This run uses the IHP SG13G2 PDK with a modified .lib file. The gates' delay, capacitance and power values were changed, so the results differ from those of the original IHP SG13G2. The other PDK files (.lef, .gds, wire RC) are unchanged.

--- src/rtl/jtag_pkg.sv ---
// Shared JTAG data-register definitions used by the word transmitter and receiver.
// Latency: n/a (types, constants and a constant function only).
// Backpressure: n/a.
package jtag_pkg;

    // Default data-register length when a block is not given an explicit WIDTH.
    localparam int DR_WIDTH_DEFAULT = 32;

    // Bit-counter width able to hold 0..width. The receiver only ever reaches
    // width-1, but sharing one formula with the transmitter keeps both sides equal.
    function automatic int cnt_w(input int width);
        return $clog2(width + 1);
    endfunction

    // Why a partial word was discarded; the encoding is shared with the transmitter.
    typedef enum logic [1:0] {
        ABORT_NONE     = 2'd0,
        ABORT_TAP_EXIT = 2'd1,
        ABORT_RESET    = 2'd2,
        ABORT_SOFTWARE = 2'd3
    } abort_reason_t;

endpackage

--- src/rtl/shift_in_counter.sv ---
// Serial-in shift register plus bit counter; flags the cycle in which the last bit of a word arrives.
// Latency: word_done/word are combinational in the cycle the WIDTH-th bit is presented (captured on that edge).
// Backpressure: none; bits are taken whenever enable is high, abort clears the partial word.
//
// Ports: clk/rst (async active-high), enable + in_bit (MSB first), abort,
//        word_done (completion strobe), word (completed word), bit_count (bits held).
module shift_in_counter
    import jtag_pkg::*;
#(
    parameter  int WIDTH = DR_WIDTH_DEFAULT,
    localparam int CNT_W = cnt_w(WIDTH)
) (
    input  logic             clk,
    input  logic             rst,
    input  logic             enable,
    input  logic             in_bit,
    input  logic             abort,
    output logic             word_done,
    output logic [WIDTH-1:0] word,
    output logic [CNT_W-1:0] bit_count
);

    localparam logic [CNT_W-1:0] LAST_BIT = CNT_W'(WIDTH - 1);

    logic [WIDTH-1:0] shift_q, shift_d;
    logic [CNT_W-1:0] count_q, count_d;
    logic [WIDTH-1:0] shifted;

    always_comb begin
        shifted   = {shift_q[WIDTH-2:0], in_bit};
        shift_d   = shift_q;
        count_d   = count_q;
        word_done = 1'b0;
        // abort outranks enable: the bit presented alongside it is discarded.
        if (abort) begin
            shift_d = '0;
            count_d = '0;
        end else if (enable) begin
            shift_d = shifted;
            if (count_q == LAST_BIT) begin
                // Wrap straight to zero so the next word can start on the following edge.
                count_d   = '0;
                word_done = 1'b1;
            end else begin
                count_d = count_q + CNT_W'(1);
            end
        end
    end

    always_ff @(posedge clk or posedge rst) begin
        if (rst) begin
            shift_q <= '0;
            count_q <= '0;
        end else begin
            shift_q <= shift_d;
            count_q <= count_d;
        end
    end

    // The completed word includes the bit being sampled this cycle.
    assign word      = shifted;
    assign bit_count = count_q;

endmodule

--- src/rtl/word_receiver.sv ---
// JTAG DR serial-to-parallel receiver: collects WIDTH bits MSB first and presents them with valid/ack.
// Latency: data_out/data_valid update on the edge that samples the last bit (visible the next cycle).
// Backpressure: a word completing while data_valid is unacknowledged is dropped and sets sticky overrun.
//
// Ports: clk, reset (async active-high), enable, in_bit, abort, data_ack,
//        data_out, data_valid, overrun, bit_count, busy.
module word_receiver
    import jtag_pkg::*;
#(
    parameter  int WIDTH = DR_WIDTH_DEFAULT,
    localparam int CNT_W = cnt_w(WIDTH)
) (
    input  logic             clk,
    input  logic             reset,
    input  logic             enable,
    input  logic             in_bit,
    input  logic             abort,
    input  logic             data_ack,
    output logic [WIDTH-1:0] data_out,
    output logic             data_valid,
    output logic             overrun,
    output logic [CNT_W-1:0] bit_count
    ,
    output logic             busy
);

    logic             word_done;
    logic [WIDTH-1:0] word;

    logic [WIDTH-1:0] data_out_q, data_out_d;
    logic             data_valid_q, data_valid_d;
    logic             overrun_q, overrun_d;

    shift_in_counter #(
        .WIDTH (WIDTH)
    ) u_shift_in_counter (
        .clk       (clk),
        .rst       (reset),
        .enable    (enable),
        .in_bit    (in_bit),
        .abort     (abort),
        .word_done (word_done),
        .word      (word),
        .bit_count (bit_count)
    );

    logic accept;
    logic can_load;

    always_comb begin
        // An ack only counts while there is something to acknowledge.
        accept       = data_ack && data_valid_q;
        // The output register is free if empty or being emptied this very cycle.
        can_load     = !data_valid_q || data_ack;
        data_out_d   = data_out_q;
        data_valid_d = data_valid_q;
        overrun_d    = overrun_q;

        if (word_done && can_load) begin
            data_out_d   = word;
            data_valid_d = 1'b1;
        end else if (accept) begin
            data_valid_d = 1'b0;
        end

        // Dropping a word requires data_ack low, so set and clear never coincide.
        if (word_done && !can_load) begin
            overrun_d = 1'b1;
        end else if (accept) begin
            overrun_d = 1'b0;
        end
    end

    always_ff @(posedge clk or posedge reset) begin
        if (reset) begin
            data_out_q   <= '0;
            data_valid_q <= 1'b0;
            overrun_q    <= 1'b0;
        end else begin
            data_out_q   <= data_out_d;
            data_valid_q <= data_valid_d;
            overrun_q    <= overrun_d;
        end
    end

    assign data_out   = data_out_q;
    assign data_valid = data_valid_q;
    assign overrun    = overrun_q;
    assign busy       = (bit_count != '0);

    // The counter wraps at WIDTH-1, so WIDTH itself is never held.
    a_count_in_range : assert property (@(posedge clk) disable iff (reset)
        bit_count < CNT_W'(WIDTH));

    // A word arriving into an occupied, unacknowledged output must leave overrun set.
    a_drop_sets_overrun : assert property (@(posedge clk) disable iff (reset)
        (word_done && data_valid_q && !data_ack) |=> overrun_q);

endmodule

--- config.mk ---
export PLATFORM = ihp-sg13g2
export DESIGN_NAME = word_receiver
export DESIGN_NICKNAME = d
export VERILOG_FILES = /design/src/rtl/jtag_pkg.sv /design/src/rtl/shift_in_counter.sv /design/src/rtl/word_receiver.sv
export SDC_FILE = /design/constraint.sdc
export NUM_CORES = 1
export LEC_CHECK = 0
export ABC_CLOCK_PERIOD_IN_PS = 3150
export BUFFER_PORTS_ARGS = -buffer_cell sg13g2_buf_2
export CORE_UTILIZATION = 55
export DETAILED_ROUTE_END_ITERATION = 12
export GPL_ROUTABILITY_DRIVEN = 0
export LIB_FILES = /design/modified/sg13g2_stdcell_typ_1p20V_25C.lib
export PLACE_DENSITY = 0.78
export SLEW_MARGIN = 20
export SYNTH_ARGS = -nofsm -noshare
export SYNTH_HDL_FRONTEND = slang
export SYNTH_SLANG_ARGS = --single-unit
--- constraint.sdc ---
create_clock -name clk -period 3.15 [get_ports clk]
set_clock_uncertainty 0.1 [all_clocks]
set_input_delay 0.1575 -clock clk [delete_from_list [all_inputs] [get_ports clk]]
set_output_delay 0.1575 -clock clk [all_outputs]
set_load 0.01 [all_outputs]
--- ihp-sg13g2_excerpts/config.mk ---
# Excerpt of ihp-sg13g2/config.mk
# The design's config.mk overrides what is set with ?=.
export DONT_USE_CELLS += \
sg13g2_lgcp_1 \
sg13g2_sighold \
sg13g2_slgcp_1 \
sg13g2_dfrbp_2
export IO_PLACER_V ?= Metal2
export IO_PLACER_H ?= Metal3
export CORE_MARGIN ?= 17.5
export PLACE_DENSITY ?= 0.65
export MIN_ROUTING_LAYER    ?= Metal2
export MAX_ROUTING_LAYER    ?= Metal5
--- ihp-sg13g2_excerpts/tech.lef ---
# Excerpt of ihp-sg13g2/lef/sg13g2_tech.lef
LAYER Metal1
  TYPE ROUTING ;
  DIRECTION HORIZONTAL ;
  PITCH 0.42 ;
  WIDTH 0.16 ;
END Metal1
LAYER Metal2
  TYPE ROUTING ;
  DIRECTION VERTICAL ;
  PITCH 0.48 ;
  WIDTH 0.20 ;
END Metal2
LAYER Metal3
  TYPE ROUTING ;
  DIRECTION HORIZONTAL ;
  PITCH 0.42 ;
  WIDTH 0.20 ;
END Metal3
LAYER Metal4
  TYPE ROUTING ;
  DIRECTION VERTICAL ;
  PITCH 0.48 ;
  WIDTH 0.20 ;
END Metal4
LAYER Metal5
  TYPE ROUTING ;
  DIRECTION HORIZONTAL ;
  PITCH 0.42 ;
  WIDTH 0.20 ;
END Metal5
# Excerpt of ihp-sg13g2/lef/sg13g2_stdcell.lef
SITE CoreSite
  CLASS CORE ;
  SIZE 0.48 BY 3.78 ;
END CoreSite
--- ihp-sg13g2_excerpts/setRC.tcl ---
# Excerpt of ihp-sg13g2/setRC.tcl
# kohm/um and pF/um, for estimates until the routed wires are extracted.
set_layer_rc -layer Metal2 -resistance 2.53519E-03 -capacitance 1.69121E-04
set_layer_rc -layer Metal3 -resistance 1.54329E-03 -capacitance 1.82832E-04
set_layer_rc -layer Metal4 -resistance 6.31424E-04 -capacitance 1.66454E-04
set_layer_rc -layer Metal5 -resistance 6.84051E-04 -capacitance 8.57431E-05
set_wire_rc -signal -resistance 2.07259E-03 -capacitance 1.73072E-04
set_wire_rc -clock -resistance 2.48603E-03 -capacitance 1.44812E-04
--- ihp-sg13g2_excerpts/modified/cells.lib ---
/* modified .lib: these are not the original PDK's values */
/* An excerpt, not the whole library; the values are the modified ones that the flow read. It holds,
   for a selection of cell families, the type with the most total area after synthesis of run 1. It
   also covers part of the worst setup path after layout of run 1. Some of that path's arcs have
   their delay table, with only the index points near the path's slews and loads. Of an arc's
   conditions, only those that set its delay on the path are kept. Further tables are examples, with
   their first few index points only. Other cells, attributes and tables are omitted. */
/* /design/modified/sg13g2_stdcell_typ_1p20V_25C.lib (modified) */
library (sg13g2_stdcell_typ_1p20V_25C) {
  delay_model : table_lookup;
  capacitive_load_unit (1,pf);
  leakage_power_unit : "1pW";
  time_unit : "1ns";
  voltage_unit : "1V";
  nom_voltage : 1.2;
  power_lut_template (POWER_7x7ds1) {
    variable_1 : input_transition_time;
    variable_2 : total_output_net_capacitance;
  }
  lu_table_template (TIMING_DELAY_7x7ds1) {
    variable_1 : input_net_transition;
    variable_2 : total_output_net_capacitance;
  }
  power_lut_template (passive_POWER_7x1ds1) {
    variable_1 : input_transition_time;
  }
  cell (sg13g2_a21oi_1) {
    area : 9.072;
    cell_leakage_power : 177.439;
    pin (Y) {
      direction : "output";
      function : "!((A1*A2)+B1)";
      max_capacitance : 0.3;
      timing () {
        related_pin : "A1";
        timing_sense : negative_unate;
        timing_type : combinational;
        cell_rise (TIMING_DELAY_7x7ds1) {
          index_1 ("0.0186, 0.0966, 0.174");
          index_2 ("0.001, 0.0234, 0.039");
          values ( \
            "0.0445647, 0.169768, 0.255299", \
            "0.0690154, 0.200604, 0.286538", \
            "0.0823998, 0.226529, 0.313557" \
          );
        }
      }
      internal_power () {
        related_pin : "B1";
        rise_power (POWER_7x7ds1) {
          index_1 ("0.0186, 0.0966");
          index_2 ("0.001, 0.0234, 0.039");
          values ( \
            "0.00213864, 0.00256534, 0.00252598", \
            "0.00208195, 0.00232801, 0.00237381" \
          );
        }
      }
    }
    pin (A1) {
      direction : "input";
      capacitance : 0.00198919;
    }
    pin (A2) {
      direction : "input";
      capacitance : 0.00201266;
    }
    pin (B1) {
      direction : "input";
      capacitance : 0.00189967;
    }
  }
  cell (sg13g2_and2_1) {
    area : 9.072;
    cell_leakage_power : 348.153;
    pin (X) {
      direction : "output";
      function : "(A*B)";
      max_capacitance : 0.3;
    }
    pin (A) {
      direction : "input";
      capacitance : 0.00205947;
    }
    pin (B) {
      direction : "input";
      capacitance : 0.00205426;
    }
  }
  cell (sg13g2_and4_1) {
    area : 14.5152;
    pin (X) {
      direction : "output";
      function : "(A*B*C*D)";
      max_capacitance : 0.3;
      timing () {
        related_pin : "B";
        timing_sense : positive_unate;
        timing_type : combinational;
        cell_rise (TIMING_DELAY_7x7ds1) {
          index_1 ("0.0186, 0.0966, 0.174");
          index_2 ("0.001, 0.0234, 0.039, 0.0648");
          values ( \
            "0.13779, 0.227661, 0.276224, 0.354678", \
            "0.16961, 0.259789, 0.308862, 0.387266", \
            "0.195005, 0.286762, 0.336034, 0.41461" \
          );
        }
      }
    }
    pin (A) {
      direction : "input";
      capacitance : 0.00191951;
    }
    pin (B) {
      direction : "input";
      capacitance : 0.00202159;
    }
    pin (C) {
      direction : "input";
      capacitance : 0.00201786;
    }
    pin (D) {
      direction : "input";
      capacitance : 0.00202431;
    }
  }
  cell (sg13g2_buf_1) {
    area : 7.2576;
    cell_leakage_power : 280.205;
    pin (X) {
      direction : "output";
      function : "A";
      max_capacitance : 0.3;
      timing () {
        related_pin : "A";
        timing_sense : positive_unate;
        timing_type : combinational;
        cell_fall (TIMING_DELAY_7x7ds1) {
          index_1 ("0.0966, 0.174, 0.3294, 0.6408");
          index_2 ("0.0234, 0.039, 0.0648");
          values ( \
            "0.15635, 0.194794, 0.257978", \
            "0.17981, 0.218374, 0.281726", \
            "0.214048, 0.252507, 0.31593", \
            "0.260999, 0.299497, 0.362769" \
          );
        }
      }
    }
    pin (A) {
      direction : "input";
      capacitance : 0.00203705;
    }
  }
  cell (sg13g2_dfrbpq_1) {
    area : 48.9888;
    cell_leakage_power : 1005.72;
    pin (Q) {
      direction : "output";
      function : "IQ";
      max_capacitance : 0.3;
      timing () {
        related_pin : "CLK";
        timing_sense : non_unate;
        timing_type : rising_edge;
        cell_rise (TIMING_DELAY_7x7ds1) {
          index_1 ("0.0186, 0.0966");
          index_2 ("0.0234, 0.039, 0.0648");
          values ( \
            "0.183891, 0.219844, 0.279496", \
            "0.215553, 0.251601, 0.310956" \
          );
        }
      }
    }
    pin (CLK) {
      direction : "input";
      capacitance : 0.00224344;
      internal_power () {
        rise_power (passive_POWER_7x1ds1) {
          index_1 ("0.0186, 0.0966, 0.174");
          values ( \
            "0.0117096, 0.0113001, 0.0113281" \
          );
        }
      }
    }
    pin (D) {
      direction : "input";
      capacitance : 0.00114989;
    }
    pin (RESET_B) {
      direction : "input";
      capacitance : 0.00412019;
    }
    ff (IQ,IQN) {
      clear : "RESET_B'";
      clocked_on : "CLK";
      next_state : "D";
    }
  }
  cell (sg13g2_inv_1) {
    area : 5.4432;
    cell_leakage_power : 81.2741;
    pin (Y) {
      direction : "output";
      function : "!(A)";
      max_capacitance : 0.3;
      timing () {
        related_pin : "A";
        timing_sense : negative_unate;
        timing_type : combinational;
        cell_rise (TIMING_DELAY_7x7ds1) {
          index_1 ("0.0186, 0.0966");
          index_2 ("0.001, 0.0234");
          values ( \
            "0.0187139, 0.0772562", \
            "0.0362484, 0.115915" \
          );
        }
      }
    }
    pin (A) {
      direction : "input";
      capacitance : 0.0025807;
    }
  }
  cell (sg13g2_mux2_1) {
    area : 18.144;
    cell_leakage_power : 332.558;
    pin (X) {
      direction : "output";
      function : "(!S*A0)+(S*A1)";
      max_capacitance : 0.3;
      timing () {
        related_pin : "S";
        timing_sense : negative_unate;
        timing_type : combinational;
        when : "(A0 * !A1)";
        cell_rise (TIMING_DELAY_7x7ds1) {
          index_1 ("0.0966, 0.174");
          index_2 ("0.001, 0.0234, 0.039");
          values ( \
            "0.154818, 0.226937, 0.272382", \
            "0.176356, 0.248449, 0.293811" \
          );
        }
      }
      internal_power () {
        related_pin : "S";
        rise_power (POWER_7x7ds1) {
          index_1 ("0.0186, 0.0966, 0.174");
          index_2 ("0.001, 0.0234, 0.039");
          values ( \
            "0.00644451, 0.00671473, 0.00673426", \
            "0.00637966, 0.00663618, 0.00667764", \
            "0.0063575, 0.00656376, 0.00660749" \
          );
        }
      }
    }
    pin (A0) {
      direction : "input";
      capacitance : 0.00258591;
    }
    pin (A1) {
      direction : "input";
      capacitance : 0.00268269;
    }
    pin (S) {
      direction : "input";
      capacitance : 0.00469679;
    }
  }
  cell (sg13g2_nand2b_1) {
    area : 9.072;
    cell_leakage_power : 344.696;
    pin (Y) {
      direction : "output";
      function : "!(!A_N*B)";
      max_capacitance : 0.3;
    }
    pin (A_N) {
      direction : "input";
      capacitance : 0.0019507;
    }
    pin (B) {
      direction : "input";
      capacitance : 0.00263207;
    }
  }
  cell (sg13g2_nand4_1) {
    area : 10.8864;
    pin (Y) {
      direction : "output";
      function : "!(A*B*C*D)";
      max_capacitance : 0.3;
      timing () {
        related_pin : "A";
        timing_sense : negative_unate;
        timing_type : combinational;
        cell_fall (TIMING_DELAY_7x7ds1) {
          index_1 ("0.0966, 0.174");
          index_2 ("0.001, 0.0234, 0.039, 0.0648");
          values ( \
            "0.097442, 0.315316, 0.459184, 0.69641", \
            "0.118993, 0.354212, 0.498985, 0.736306" \
          );
        }
      }
    }
    pin (A) {
      direction : "input";
      capacitance : 0.0024978;
    }
    pin (B) {
      direction : "input";
      capacitance : 0.002619;
    }
    pin (C) {
      direction : "input";
      capacitance : 0.00263529;
    }
    pin (D) {
      direction : "input";
      capacitance : 0.00260943;
    }
  }
  cell (sg13g2_nor2_1) {
    area : 7.2576;
    cell_leakage_power : 206.48;
    pin (Y) {
      direction : "output";
      function : "!(A+B)";
      max_capacitance : 0.3;
      timing () {
        related_pin : "A";
        timing_sense : negative_unate;
        timing_type : combinational;
        cell_rise (TIMING_DELAY_7x7ds1) {
          index_1 ("0.0186, 0.0966, 0.174");
          index_2 ("0.001, 0.0234");
          values ( \
            "0.0289441, 0.119313", \
            "0.0452713, 0.140788", \
            "0.0541429, 0.159525" \
          );
        }
      }
    }
    pin (A) {
      direction : "input";
      capacitance : 0.00307109;
    }
    pin (B) {
      direction : "input";
      capacitance : 0.00294825;
    }
  }
  cell (sg13g2_xnor2_1) {
    area : 14.5152;
    cell_leakage_power : 356.424;
    pin (Y) {
      direction : "output";
      function : "!(A^B)";
      max_capacitance : 0.3;
      timing () {
        related_pin : "A";
        timing_sense : non_unate;
        timing_type : combinational;
        cell_rise (TIMING_DELAY_7x7ds1) {
          index_1 ("0.0186, 0.0966, 0.174");
          index_2 ("0.001, 0.0234, 0.039");
          values ( \
            "0.0603797, 0.206921, 0.306745", \
            "0.090951, 0.242627, 0.342856", \
            "0.109942, 0.273467, 0.374562" \
          );
        }
      }
    }
    pin (A) {
      direction : "input";
      capacitance : 0.00455365;
    }
    pin (B) {
      direction : "input";
      capacitance : 0.00412153;
    }
  }
}
The following results are with the modified .lib, not the original.
[Word-level counts from Yosys, hierarchy flattened]
Cells that the tools add are included.
Word-level totals
  memories: 0
  output and inout bits: 41
  register bits after elaboration: 71
  logic and storage cells: 28
  latch bits: 0
  memory bits (read-only): 0
  bits in writable memories: 0
Operators by class
  reduce and logical (&&, ||, !) cells: 10
  multiply operators: 0
  shift operators: 0
  bitwise operators: 0
  equal/unequal tests: 1
  div/mod/pow operators: 0
  order comparisons: 0
  add/subtract/negate cells: 1
  muxes and demuxes: 11
Operators by type and width (number)
  2-to-1 mux 31 bit: 2
  2-to-1 mux 6 bit: 3
  adder 6 x 1 -> 6 bit (second input constant): 1
  == test 6 x 5 -> 1 bit (second input constant): 1
  2-to-1 mux 1 bit: 6
  nonzero test 2 bit: 3
  nonzero test 6 bit: 1
  logical AND 1 bit: 3
  zero test 1 bit: 2
  logical OR 1 bit: 1

[Logic depth before layout (Yosys ltp)]
Gate-level depths: netlist of run 1.
  depth in word-level cells: 6
  gate-level depth with buffers: 6

[Modules after synthesis]
A second synthesis of run 1 with hierarchy kept.
Second synthesis, totals
  cells, all modules: 241
  area, all modules: 5336.2 sq um
By module, submodules not included
  shift_in_counter: area an instance 2932.1 sq um, cells each 163, seq. area each 1812.6 sq um, times used 1
  word_receiver: area an instance 2404.1 sq um, cells each 78, seq. area each 1665.6 sq um, times used 1

[Worst setup path after synthesis of run 1]
No wires, ideal clock.
  kind: reg-to-reg
  from: reg u_shift_in_counter.count_q[1] (netlist: u_shift_in_counter.bit_count[1])
  to: reg data_out_q[0] (netlist: data_out[0])
  library setup time: 98 ps
  period minus slack after synthesis: 1109 ps
  arrival time: 911 ps
  path slack: 2041 ps
  stages on the path, launching flop included: 7
  path through: dfrbpq_1 -> and4_1 -> buf_2 -> nand4_1 -> buf_4 -> buf_8 -> mux2_1
Between the ends
  cells in the longest elaborated chain, start to end: 5
RTL lines
  from (decl): RTL line shift_in_counter.sv:26  | logic [CNT_W-1:0] count_q, count_d;
  from (signal assigned): RTL line shift_in_counter.sv:56  | count_q <= count_d;
  == test 6 x 5 -> 1 bit: RTL line shift_in_counter.sv:40  | if (count_q == LAST_BIT) begin
  2-to-1 mux 1 bit: RTL line shift_in_counter.sv:40
  2-to-1 mux 1 bit: RTL line shift_in_counter.sv:38  | end else if (enable) begin
  2-to-1 mux 1 bit: RTL line shift_in_counter.sv:35  | if (abort) begin
  logical AND 1 bit: RTL line word_receiver.sv:59  | if (word_done && can_load) begin
  to (signal assigned): RTL line word_receiver.sv:80  | data_out_q <= data_out_d;
  to (decl): RTL line word_receiver.sv:30  | logic [WIDTH-1:0] data_out_q, data_out_d;
No other way between the ends.
A chain may end at the register's enable or synchronous reset.

[Worst setup path after layout of run 1]
  from: reg u_shift_in_counter.count_q[1] (netlist: u_shift_in_counter.bit_count[1])
  to: reg data_out_q[20] (netlist: data_out[20])
The elaborated chain is that of the path after synthesis.

[The excerpt's cells in the synthesized netlist of run 1]
Instances and area
  dfrbpq_1: number 71, area 3478.2 sq um
  mux2_1: number 32, area 580.6 sq um
  a21oi_1: number 32, area 290.3 sq um
  nand2b_1: number 32, area 290.3 sq um
  buf_1: number 11, area 79.8 sq um
  nor2_1: number 5, area 36.3 sq um
  xnor2_1: number 2, area 29.0 sq um
  inv_1: number 4, area 21.8 sq um
  nand4_1: number 2, area 21.8 sq um
  and2_1: number 2, area 18.1 sq um
  and4_1: number 1, area 14.5 sq um
  types not in the excerpt (10): number 49, area 451.7 sq um
  total: number 243, area 5312.5 sq um

[Cell delays on the worst setup path of the routed design of run 1]
With extracted wires. A load is pins plus wire; the timer also models wire resistance, so a delay can differ from the table's value at that load.
Launch
  kind: reg-to-reg
  clock arrival at the launching flip-flop: 0.3511 ns
Arcs
  dfrbpq_1: arc CLK -> Q, transitions rise -> rise, input wire delay 0.0000 ns, input slew 0.0350 ns, fanout 5, load capacitance 0.0238 pF, cell delay 0.1914 ns
  and4_1: arc B -> X, transitions rise -> rise, input wire delay 0.0002 ns, input slew 0.0852 ns, fanout 7, load capacitance 0.0264 pF, cell delay 0.2643 ns
  nand4_1: arc A -> Y, transitions rise -> fall, input wire delay 0.0004 ns, input slew 0.1346 ns, fanout 6, load capacitance 0.0346 pF, cell delay 0.4380 ns
  buf_1: arc A -> X, transitions fall -> fall, input wire delay 0.0010 ns, input slew 0.4676 ns, fanout 6, load capacitance 0.0308 pF, cell delay 0.2528 ns
  buf_1: arc A -> X, transitions fall -> fall, input wire delay 0.0004 ns, input slew 0.1162 ns, fanout 8, load capacitance 0.0428 pF, cell delay 0.2098 ns
  mux2_1: arc S -> X, transitions fall -> rise, input wire delay 0.0005 ns, input slew 0.1513 ns, fanout 1, load capacitance 0.0028 pF, cell delay 0.1759 ns
End of the path
  arrival time: 1.8857 ns
  required time: 3.3084 ns
  path slack: 1.4227 ns

The following results are with the modified .lib, not the original.
==> impl_metrics.toml, run 1 <==
[layout]
syn_to_final_growth_pct = 18.99
final_common_cell = "dfrbpq_1"
multi_input_area_sq_um = 1638
final_nets = 332
postLayoutCellArea_sq_um = 6321
regArea_sq_um = 3478
nFillCells = 393
layout-drive-gt1-share_pct = 21.62
utilization_pct = 68.31
layout_common_cells = "dfrbpq_1, buf_2, nand2_1"
diodes = 0

[floorplan]
fp.dieH_um = 133.3
rows = 25
die_x_um = 133.3
dieArea_sq_um = 17760
core_region_area_sq_um = 9253
taps = 0
io_pins = 47
initial_core_util_pct = 57.41

[synth]
ys.warnings.count = 1
syn-instance-count = 243
syn_avg_cell_area_sq_um = 21.86
synth_compound_area_share_pct = 5.908
synth_comb_area_leader = "simple AND/OR/NAND/NOR gates"
synth_nets = 249
syn_area_sq_um = 5313
synth.area.mux_share_pct = 10.93
synthSimpleGateAreaFrac_pct = 12.91
synthXorXnorAreaFrac_pct = 1.093
yosysSeqAreaShare_pct = 65.47
ys_ff_latch = 71
synth_cell_types = 21

[critical_path]
cpMaxStageDelayCell = "nand4_1"
crit_family = "simple AND/OR/NAND/NOR gates"
worstSetupEndpointType = "flip-flop"
crit_fanout = 8
cp-start-kind = "flip-flop"
crit_chain = "and4_1 -> nand4_1 -> buf_1 -> buf_1 -> mux2_1"
critPathMaxStageDelay_ps = 440
rrSetupSlack_ps = 1420
path_buf_inv = 2
cp_data_required_time_ps = 3310
path_class = "flip-flop to flip-flop"
cp_common_cell = "buf_1"
cp.arrival_ps = 1890

[clock_network]
clkTransAtPathRegs_ps = 30
clk_latency_ps = 350
cts_buffers = 17
cts_sinks = 71
ctsRootBufferMaster = "buf_4"
cts_buffer_depth = 2
cts_tree = "done"
htree_levels = 4

[global_routing]
grt_pass1_vias = 2074
grt_antenna_before_repair = 0
grt_max_degree = 17
grt.overflow.total = 0
grtUsageTotal_pct = 6.632
grt_pass1_wl_mm = 12.87

[detailed_routing]
drc = 0
top_layer = "Metal4"
wl_metal3_mm = 3.599
wire_per_inst_um = 23.34
wl_metal2_mm = 4.031
drt-pass1-iter-count = 4
ant_nets = 0
drt-total-wl_mm = 7.771
avgViaCountPerCell = 5.748
route.metal4.wl_um = 140
drt_iter0_drc = 107
via_count = 1914

[timing]
slew_violations = 0
fmax_ghz = 0.5789
drv_fanout = 1
hold_viol = 0
worst_pin_slew_ps = 467.6
rsz0062_at_grt = "false"
slew_headroom_pct = 81.35
setup_tns_ps = 0
setup_viol = 0
fin_crit_ps = 1727
post-route-period-util_pct = 54.84

[placed_design]
placed_area_sq_um = 5766
io_buffers = 46
dp_hpwl_mm = 5.756

[outcome]
violations = "fanout limit"
status = "finished with violations"

[hold_path]
min-delay-path-class = "input port to flip-flop"

[power_and_ir_drop]
leakage_uw = 0.4807
peakVddDrop_mv = 1.666
powerDensity_nw_per_um2 = 302.6

[flow_run]
maxCapViolations = 0
-- cell families after synthesis --
family          Yosys count
flops                    71
xor+xnor                  4
simple gates             82
mux                      32
compound gates           34
buf+inv                  20
-- timing repair --
action | CTS | global route
gates resized for setup | 0 | 0
hold endpoints to repair | 10 | 0
setup buffers | 0 | 0
hold buffers | 5 | 0
setup endpoints to repair | 0 | 0
-- worst register-to-register path, stage delays in order, from the launching register on --
cell      delay [ps]
dfrbpq_1         190
and4_1           260
nand4_1          440
buf_1            250
buf_1            210
mux2_1           180
-- layout make-up --
type                            instances  share of cell area, %
Clock buffer                           26                  7.491
Sequential cell                        71                  55.02
Inverter                                4                 0.3444
Multi-Input combinational cell        152                  25.92
Timing Repair Buffer                   80                  11.22
-- where the power goes --
group	switching [uW]	internal, uW
Combinational	25.4	17.6
Clock	211	362
Sequential	2.80	1290
Total	239	1670
-- synth_stat cells, drive strengths merged --
cell	instances	share of area (%)
nand2b	32	5.5
dfrbpq	71	65
xnor2	2	0.55
a21o	1	0.24
and2	2	0.34
nor2b	1	0.17
nor2	5	0.68
mux2	32	11
nand3	5	0.85
buf	16	3.3
nand4	2	0.41
nor4	1	0.20
and4	1	0.27
a22oi	1	0.20
xor2	2	0.55
a21oi	32	5.5
inv	4	0.41
nand2	33	4.5
-- registers in the layout (all words and copies together) (netlist names) --
register	count
data_out	32
overrun	1
data_valid	1
u_shift_in_counter.bit_count	6
u_shift_in_counter.shift_q	31
-- through the flow --
| step | std cells | hold slack, ps | worst slack [ps] | total power, uW |
|---|---|---|---|---|
| 2_1_floorplan | 243 | 129.7 | 1834 | 1336 |
| 3_3_place_gp | 302 | 134.0 | 1391 | 1349 |
| 3_5_place_dp | 302 | 133.5 | 1370 | 1351 |
| 4_1_cts | 333 | 49.19 | 1388 | 1926 |
| 5_1_grt | 333 | 50.33 | 1259 | 1963 |
| 6_report | 333 | 55.44 | 1423 | 1913 |
-- layer usage --
metal,global-route usage (%),up-vias
Metal5,0,-
Metal3,11.11,31
Metal1,-,1043
Metal4,0,0
Metal2,15.97,840
-- final timing paths --
| check | endpoint | startpoint | depth (start not counted) |
|---|---|---|---|
| worst min-delay path | u_shift_in_counter.shift_q[7]$_DFFE_PP0P_ | enable | 4 |
| worst max-delay path | data_out[20]$_DFFE_PP0P_ | u_shift_in_counter.bit_count[1]$_DFFE_PP0P_ | 5 |
| worst max register to register | data_out[20]$_DFFE_PP0P_ | u_shift_in_counter.bit_count[1]$_DFFE_PP0P_ | 5 |
| worst min register to register | u_shift_in_counter.shift_q[30]$_DFFE_PP0P_ | u_shift_in_counter.shift_q[30]$_DFFE_PP0P_ | 2 |
| min in group asynchronous | u_shift_in_counter.shift_q[18]$_DFFE_PP0P_ | reset | 3 |
| max in group asynchronous | data_out[3]$_DFFE_PP0P_ | reset | 6 |
(Power assumes the default switching activity.)
==> run 2: changes to the inputs <==
--- a/config.mk
+++ b/config.mk
@@ -5,7 +5,7 @@
 export SDC_FILE = /design/constraint.sdc
 export NUM_CORES = 1
 export LEC_CHECK = 0
-export ABC_CLOCK_PERIOD_IN_PS = 3150
+export ABC_CLOCK_PERIOD_IN_PS = 1650
 export BUFFER_PORTS_ARGS = -buffer_cell sg13g2_buf_2
 export CORE_UTILIZATION = 55
 export DETAILED_ROUTE_END_ITERATION = 12
==> constraint.sdc (replaced) <==
create_clock -name clk -period 1.65 [get_ports clk]
set_clock_uncertainty 0.1 [all_clocks]
set_input_delay 0.0825 -clock clk [delete_from_list [all_inputs] [get_ports clk]]
set_output_delay 0.0825 -clock clk [all_outputs]
set_load 0.01 [all_outputs]
The following results are with the modified .lib, not the original.
==> run 2 against run 1 <==
The run still ends with fanout limit unresolved. Combinational power is 92% higher. Flip-flop and latch count stayed put. Final cell count is 0.60% higher. Routed wire length is 3.8% higher. Critical path type is now input port to flip-flop.
==> impl_metrics.toml, run 2 (same netlist as run 1, synthesis figures left out) <==
[outcome]
status = "finished with violations"
violations = "fanout limit"

[detailed_routing]
wire_per_inst_um = 24.09
ant_nets = 0
drt-pass1-iter-count = 4
drc = 0
drt_iter0_drc = 121
via_count = 1933
drt-total-wl_mm = 8.070
avgViaCountPerCell = 5.770

[layout]
syn_to_final_growth_pct = 19.33
final_nets = 334
fin_cells = 335
final_common_cell = "dfrbpq_1"
nFillCells = 414
layout_common_cells = "dfrbpq_1, buf_2, nand2_1"
layout-drive-gt1-share_pct = 22.09
largest_register_ffs = 32
diodes = 0

[critical_path]
worstSetupEndpointType = "flip-flop"
crit_chain = "dlygate4sd3_1 -> buf_2 -> and4_1 -> nand4_1 -> buf_2 -> buf_1 -> mux2_1"
critPathMaxStageDelay_ps = 380
cp_data_required_time_ps = 1800
ff2ff_path_depth = 5
cpMaxStageDelayCell = "dlygate4sd3_1"
rrSetupSlack_ps = 260
path_buf_inv = 4
cp_common_cell = "buf_2"
crit_fanout = 8
path_class = "input port to flip-flop"
timing.rr.end = "data_out[19]$_DFFE_PP0P_"
crit_family = "buffers and inverters"
cp-start-kind = "input port"
rr_startpoint = "u_shift_in_counter.bit_count[0]$_DFFE_PP0P_"
cp.arrival_ps = 1600

[clock_network]
cts_sinks = 71
clk_latency_ps = 350
clkTransAtPathRegs_ps = 30
cts_tree = "done"
htree_levels = 4
cts_buffer_depth = 2
cts_resized = 0
cts_buffers = 17
ctsRootBufferMaster = "buf_4"

[global_routing]
grt_pass1_vias = 2038
grt_max_degree = 17
grtUsageTotal_pct = 6.729
grt_antenna_before_repair = 0
grt_pass1_wl_mm = 13.17
grt.overflow.total = 0

[hold_path]
min-delay-path-class = "input port to async pin"

[floorplan]
taps = 0
core_region_area_sq_um = 9253
io_pins = 47
fp.dieH_um = 133.3
initial_core_util_pct = 57.41
dieArea_sq_um = 17760
die_x_um = 133.3
rows = 25

[power_and_ir_drop]
powerDensity_nw_per_um2 = 576.6
leakage_uw = 0.4670
power_uw = 3656
peakVddDrop_mv = 4.554

[timing]
slew_headroom_pct = 90.85
worst_pin_slew_ps = 229.4
hold_viol = 0
fin_crit_ps = 1444
fmax_ghz = 0.6924
post-route-period-util_pct = 87.53
drv_fanout = 1
setup_tns_ps = 0
slew_violations = 0
setup_viol = 0
rsz0062_at_grt = "false"

[placed_design]
io_buffers = 46
dp_hpwl_mm = 5.988
dp.cells = 304

[flow_run]
maxCapViolations = 0
==> run 2: repair_timing <==
action / in CTS / in global routing
setup buffers: 0 / 0
hold buffers: 5 / 0
endpoints found under the hold margin: 22 / 0
==> run 2: worst max-delay path by stage <==
| stage | from | end | slack, ps | cells after the start |
|---|---|---|---|---|
| 2_1_floorplan | reset | data_out[0]$_DFFE_PP0P_ | 410 | 1 |
| 3_3_place_gp | enable | data_out[19]$_DFFE_PP0P_ | 290 | 6 |
| 3_5_place_dp | enable | data_out[19]$_DFFE_PP0P_ | 250 | 6 |
| 4_1_cts | enable | data_out[19]$_DFFE_PP0P_ | 210 | 7 |
| 5_1_grt | enable | data_out[23]$_DFFE_PP0P_ | 130 | 7 |
| 6_report | enable | data_out[19]$_DFFE_PP0P_ | 210 | 7 |
==> run 2: report_power, final <==
| part | switching [uW] | internal [uW] |
|---|---|---|
| Combinational | 48.4 | 33.9 |
| Sequential | 5.28 | 2470 |
| Clock | 407 | 691 |
| Total | 461 | 3190 |
==> run 2: metal layers <==
layer	routed length [um]	up-vias	global-route usage [%]	part of all wire, %
Metal5	0	-	0	0
Metal4	159	0	0.2383	2.0
Metal3	3527	34	9.984	44
Metal2	4383	851	17.66	54
Metal1	-	1048	-	-
==> run 2: layout make-up <==
cell class | count | area [sq um] | share of cell area (%)
clock buffer | 26 | 473.6 | 7.470
inverter | 4 | 21.77 | 0.3434
sequential | 71 | 3478 | 54.87
timing repair buffer | 82 | 727.6 | 11.48
multi-input combinational | 152 | 1638 | 25.84
==> run 2: through the flow <==
stage	hold slack [ps]	setup WS [ps]	cell area [sq um]	utilization, %
4_1_cts	91.65	209.5	6340	68.51
2_1_floorplan	54.71	408.6	5313	-
5_1_grt	92.17	133.2	6340	68.51
6_report	94.57	205.8	6340	68.51
3_5_place_dp	131.2	249.0	5784	62.51
3_3_place_gp	130.1	294.8	5784	62.51
==> run 2: worst min-delay path, cell delays in order <==
cell   delay [ps]
buf_2          70
inv_1          80
buf_1         200
==> run 3: changes to the inputs <==
--- a/config.mk
+++ b/config.mk
@@ -15,4 +15,5 @@
 export SLEW_MARGIN = 20
 export SYNTH_ARGS = -nofsm -noshare
 export SYNTH_HDL_FRONTEND = slang
+export SYNTH_HIERARCHICAL = 1
 export SYNTH_SLANG_ARGS = --single-unit
The following results are with the modified .lib, not the original.
==> run 3 against run 2 <==
The run still ends with fanout limit unresolved. Routed wire length is essentially flat. Flip-flop and latch count is the same. Utilization grew 0.53 points. Critical path depth shrank 1. Clock-buffer cell count is the same. First-iteration DRC count shrank 18%. Die area grew 0.33%. Non-clock buffer count grew 5. Global-route usage grew 0.13 points. Hold slack gained 67 ps. Total power is essentially flat. Via count grew 2.7%. Critical endpoint is now data_out[6]$_DFFE_PP0P_. Largest cell class unchanged. Largest power group unchanged.
==> impl_metrics.toml, run 3 <==
[clock_network]
clkTransAtPathRegs_ps = 30
cts_setup_buffers = 0
cts_sinks = 71
cts_resized = 0
cts_buffers = 17
ctsRootBufferMaster = "buf_4"
clk_latency_ps = 350
cts_tree = "done"
cts_buffer_depth = 2
htree_levels = 4

[global_routing]
grt_max_degree = 17
grt.overflow.total = 0
grt_antenna_before_repair = 0
grt_pass1_wl_mm = 13.51
grtUsageTotal_pct = 6.855
grt_pass1_vias = 2104

[timing]
hold_viol = 0
setup_tns_ps = 0
slew_headroom_pct = 91.03
worst_pin_slew_ps = 224.8
setup_viol = 0
fmax_ghz = 0.7130
fin_crit_ps = 1403
rsz0062_at_grt = "false"
drv_fanout = 1
post-route-period-util_pct = 85.00
slew_violations = 0

[detailed_routing]
drc = 0
drt-pass1-iter-count = 4
avgViaCountPerCell = 5.855
drt_iter0_drc = 99
wire_per_inst_um = 23.79
top_layer = "Metal4"
ant_nets = 0
drt-total-wl_mm = 8.066
wl_metal2_mm = 4.434
wl_metal3_mm = 3.474
route.metal4.wl_um = 157
via_count = 1985

[layout]
final_nets = 338
diodes = 0
utilization_pct = 69.04
layout_common_cells = "dfrbpq_1, buf_2, a21oi_1"
syn_to_final_growth_pct = 19.72
layout-drive-gt1-share_pct = 22.71
postLayoutCellArea_sq_um = 6389
final_common_cell = "dfrbpq_1"
largest_register_ffs = 32

[critical_path]
worstSetupEndpointType = "flip-flop"
crit_fanout = 7
path_class = "flip-flop to flip-flop"
cp.arrival_ps = 1550
cp-start-kind = "flip-flop"
cp_data_required_time_ps = 1800

[placed_design]
io_buffers = 46
dp_hpwl_mm = 6.017
placed_area_sq_um = 5817

[synth]
yosys.area.top_type = "dfrbpq_1"
yosysSeqAreaShare_pct = 65.18
ys.flop_type = "dfrbpq_1"
synthSimpleGateAreaFrac_pct = 12.75
synth_comb_area_leader = "simple AND/OR/NAND/NOR gates"
ys.warnings.count = 4
synth_cell_types = 20
synthXorXnorAreaFrac_pct = 1.088
synth_nets = 247
syn_area_sq_um = 5336
synth_most_common_cell = "dfrbpq_1"
synth.area.top_cells = "dfrbpq_1, mux2_1, a21oi_1, nand2b_1, nand2_1"
ys_ff_latch = 71
synth_compound_area_share_pct = 6.120
syn_avg_cell_area_sq_um = 22.14
yosysTopAreaCellShare_pct = 65.18
synthTopCellsByCount = "dfrbpq_1, a21oi_1, nand2_1, nand2b_1, mux2_1"
synth.area.mux_share_pct = 10.95
syn-instance-count = 241

[flow_run]
maxCapViolations = 0

[floorplan]
fp.dieH_um = 133.5
taps = 0
rows = 25
dieArea_sq_um = 17820
io_pins = 47
die_x_um = 133.5
core_region_area_sq_um = 9253
initial_core_util_pct = 57.67

[outcome]
violations = "fanout limit"
status = "finished with violations"

[hold_path]
min-delay-path-class = "flip-flop to flip-flop"

[power_and_ir_drop]
powerDensity_nw_per_um2 = 572.7
leakage_uw = 0.4673
peakVddDrop_mv = 6.123
## run 3: path summary, 6_finish.rpt
path                                                             startpoint                                   endpoint  slack, ps  depth (start not counted)
worst max-delay path            u_shift_in_counter/bit_count[1]$_DFFE_PP0P_                    data_out[6]$_DFFE_PP0P_        250                          6
worst min register to register    u_shift_in_counter/shift_q[3]$_DFFE_PP0P_  u_shift_in_counter/shift_q[4]$_DFFE_PP0P_        160                          2
max in group asynchronous                                             reset                   data_out[14]$_DFFE_PP0P_        610                          5
min in group asynchronous                                             reset  u_shift_in_counter/shift_q[9]$_DFFE_PP0P_        300                          3
worst max register to register  u_shift_in_counter/bit_count[1]$_DFFE_PP0P_                    data_out[6]$_DFFE_PP0P_        250                          6
worst min-delay path              u_shift_in_counter/shift_q[3]$_DFFE_PP0P_  u_shift_in_counter/shift_q[4]$_DFFE_PP0P_        160                          2
## run 3: repair_timing
| item | in CTS | in global routing |
|---|---|---|
| endpoints found under the hold margin | 25 | 0 |
| endpoints found under the setup margin | 0 | 0 |
| hold buffers | 6 | 0 |
## run 3: critical path: stages (launching register included)
cell	delay (ps)
dfrbpq_1	190
nand3_1	190
nor4_1	200
nand2_2	170
buf_4	150
buf_1	140
mux2_1	160
## run 3: cells by family (layout without fill, tap and decap cells)
| group | Yosys count | in the layout |
|---|---|---|
| multiplexers | 32 | 32 |
| buffers and inverters | 17 | 115 |
| XOR/XNOR | 4 | 4 |
| AO/OA/AOI/OAI | 36 | 36 |
| AND/OR/NAND/NOR | 81 | 81 |
| flip-flops | 71 | 71 |
## run 3: cell type report
class / instances / area (sq um)
Fill cell: 416 / 2865
Sequential cell: 71 / 3478
Timing Repair Buffer: 87 / 776.6
Multi-Input combinational cell: 153 / 1649
Clock buffer: 26 / 473.6
Inverter: 2 / 10.89
## run 3: per-layer routing
metal	vias up	track usage, %
Metal1	1057	-
Metal2	900	18.27
Metal3	28	10.14
Metal4	0	0
Metal5	-	0
## run 3: metrics by stage
| step | cells | hold slack [ps] | power (uW) | setup WS [ps] |
|---|---|---|---|---|
| after floorplan | 241 | 48.38 | 2557 | 495.6 |
| after global placement | 307 | 127.1 | 2584 | 362.9 |
| after detailed placement | 307 | 132.0 | 2586 | 249.9 |
| after CTS | 339 | 165.3 | 3682 | 248.9 |
| after global routing | 339 | 176.0 | 3767 | 92.57 |
| final | 339 | 161.6 | 3658 | 247.5 |
## run 3: power breakdown
group / internal (uW) / switching [uW]
combinational: 35.7 / 49.8
clock: 691 / 402
sequential: 2470 / 5.67
total: 3200 / 458
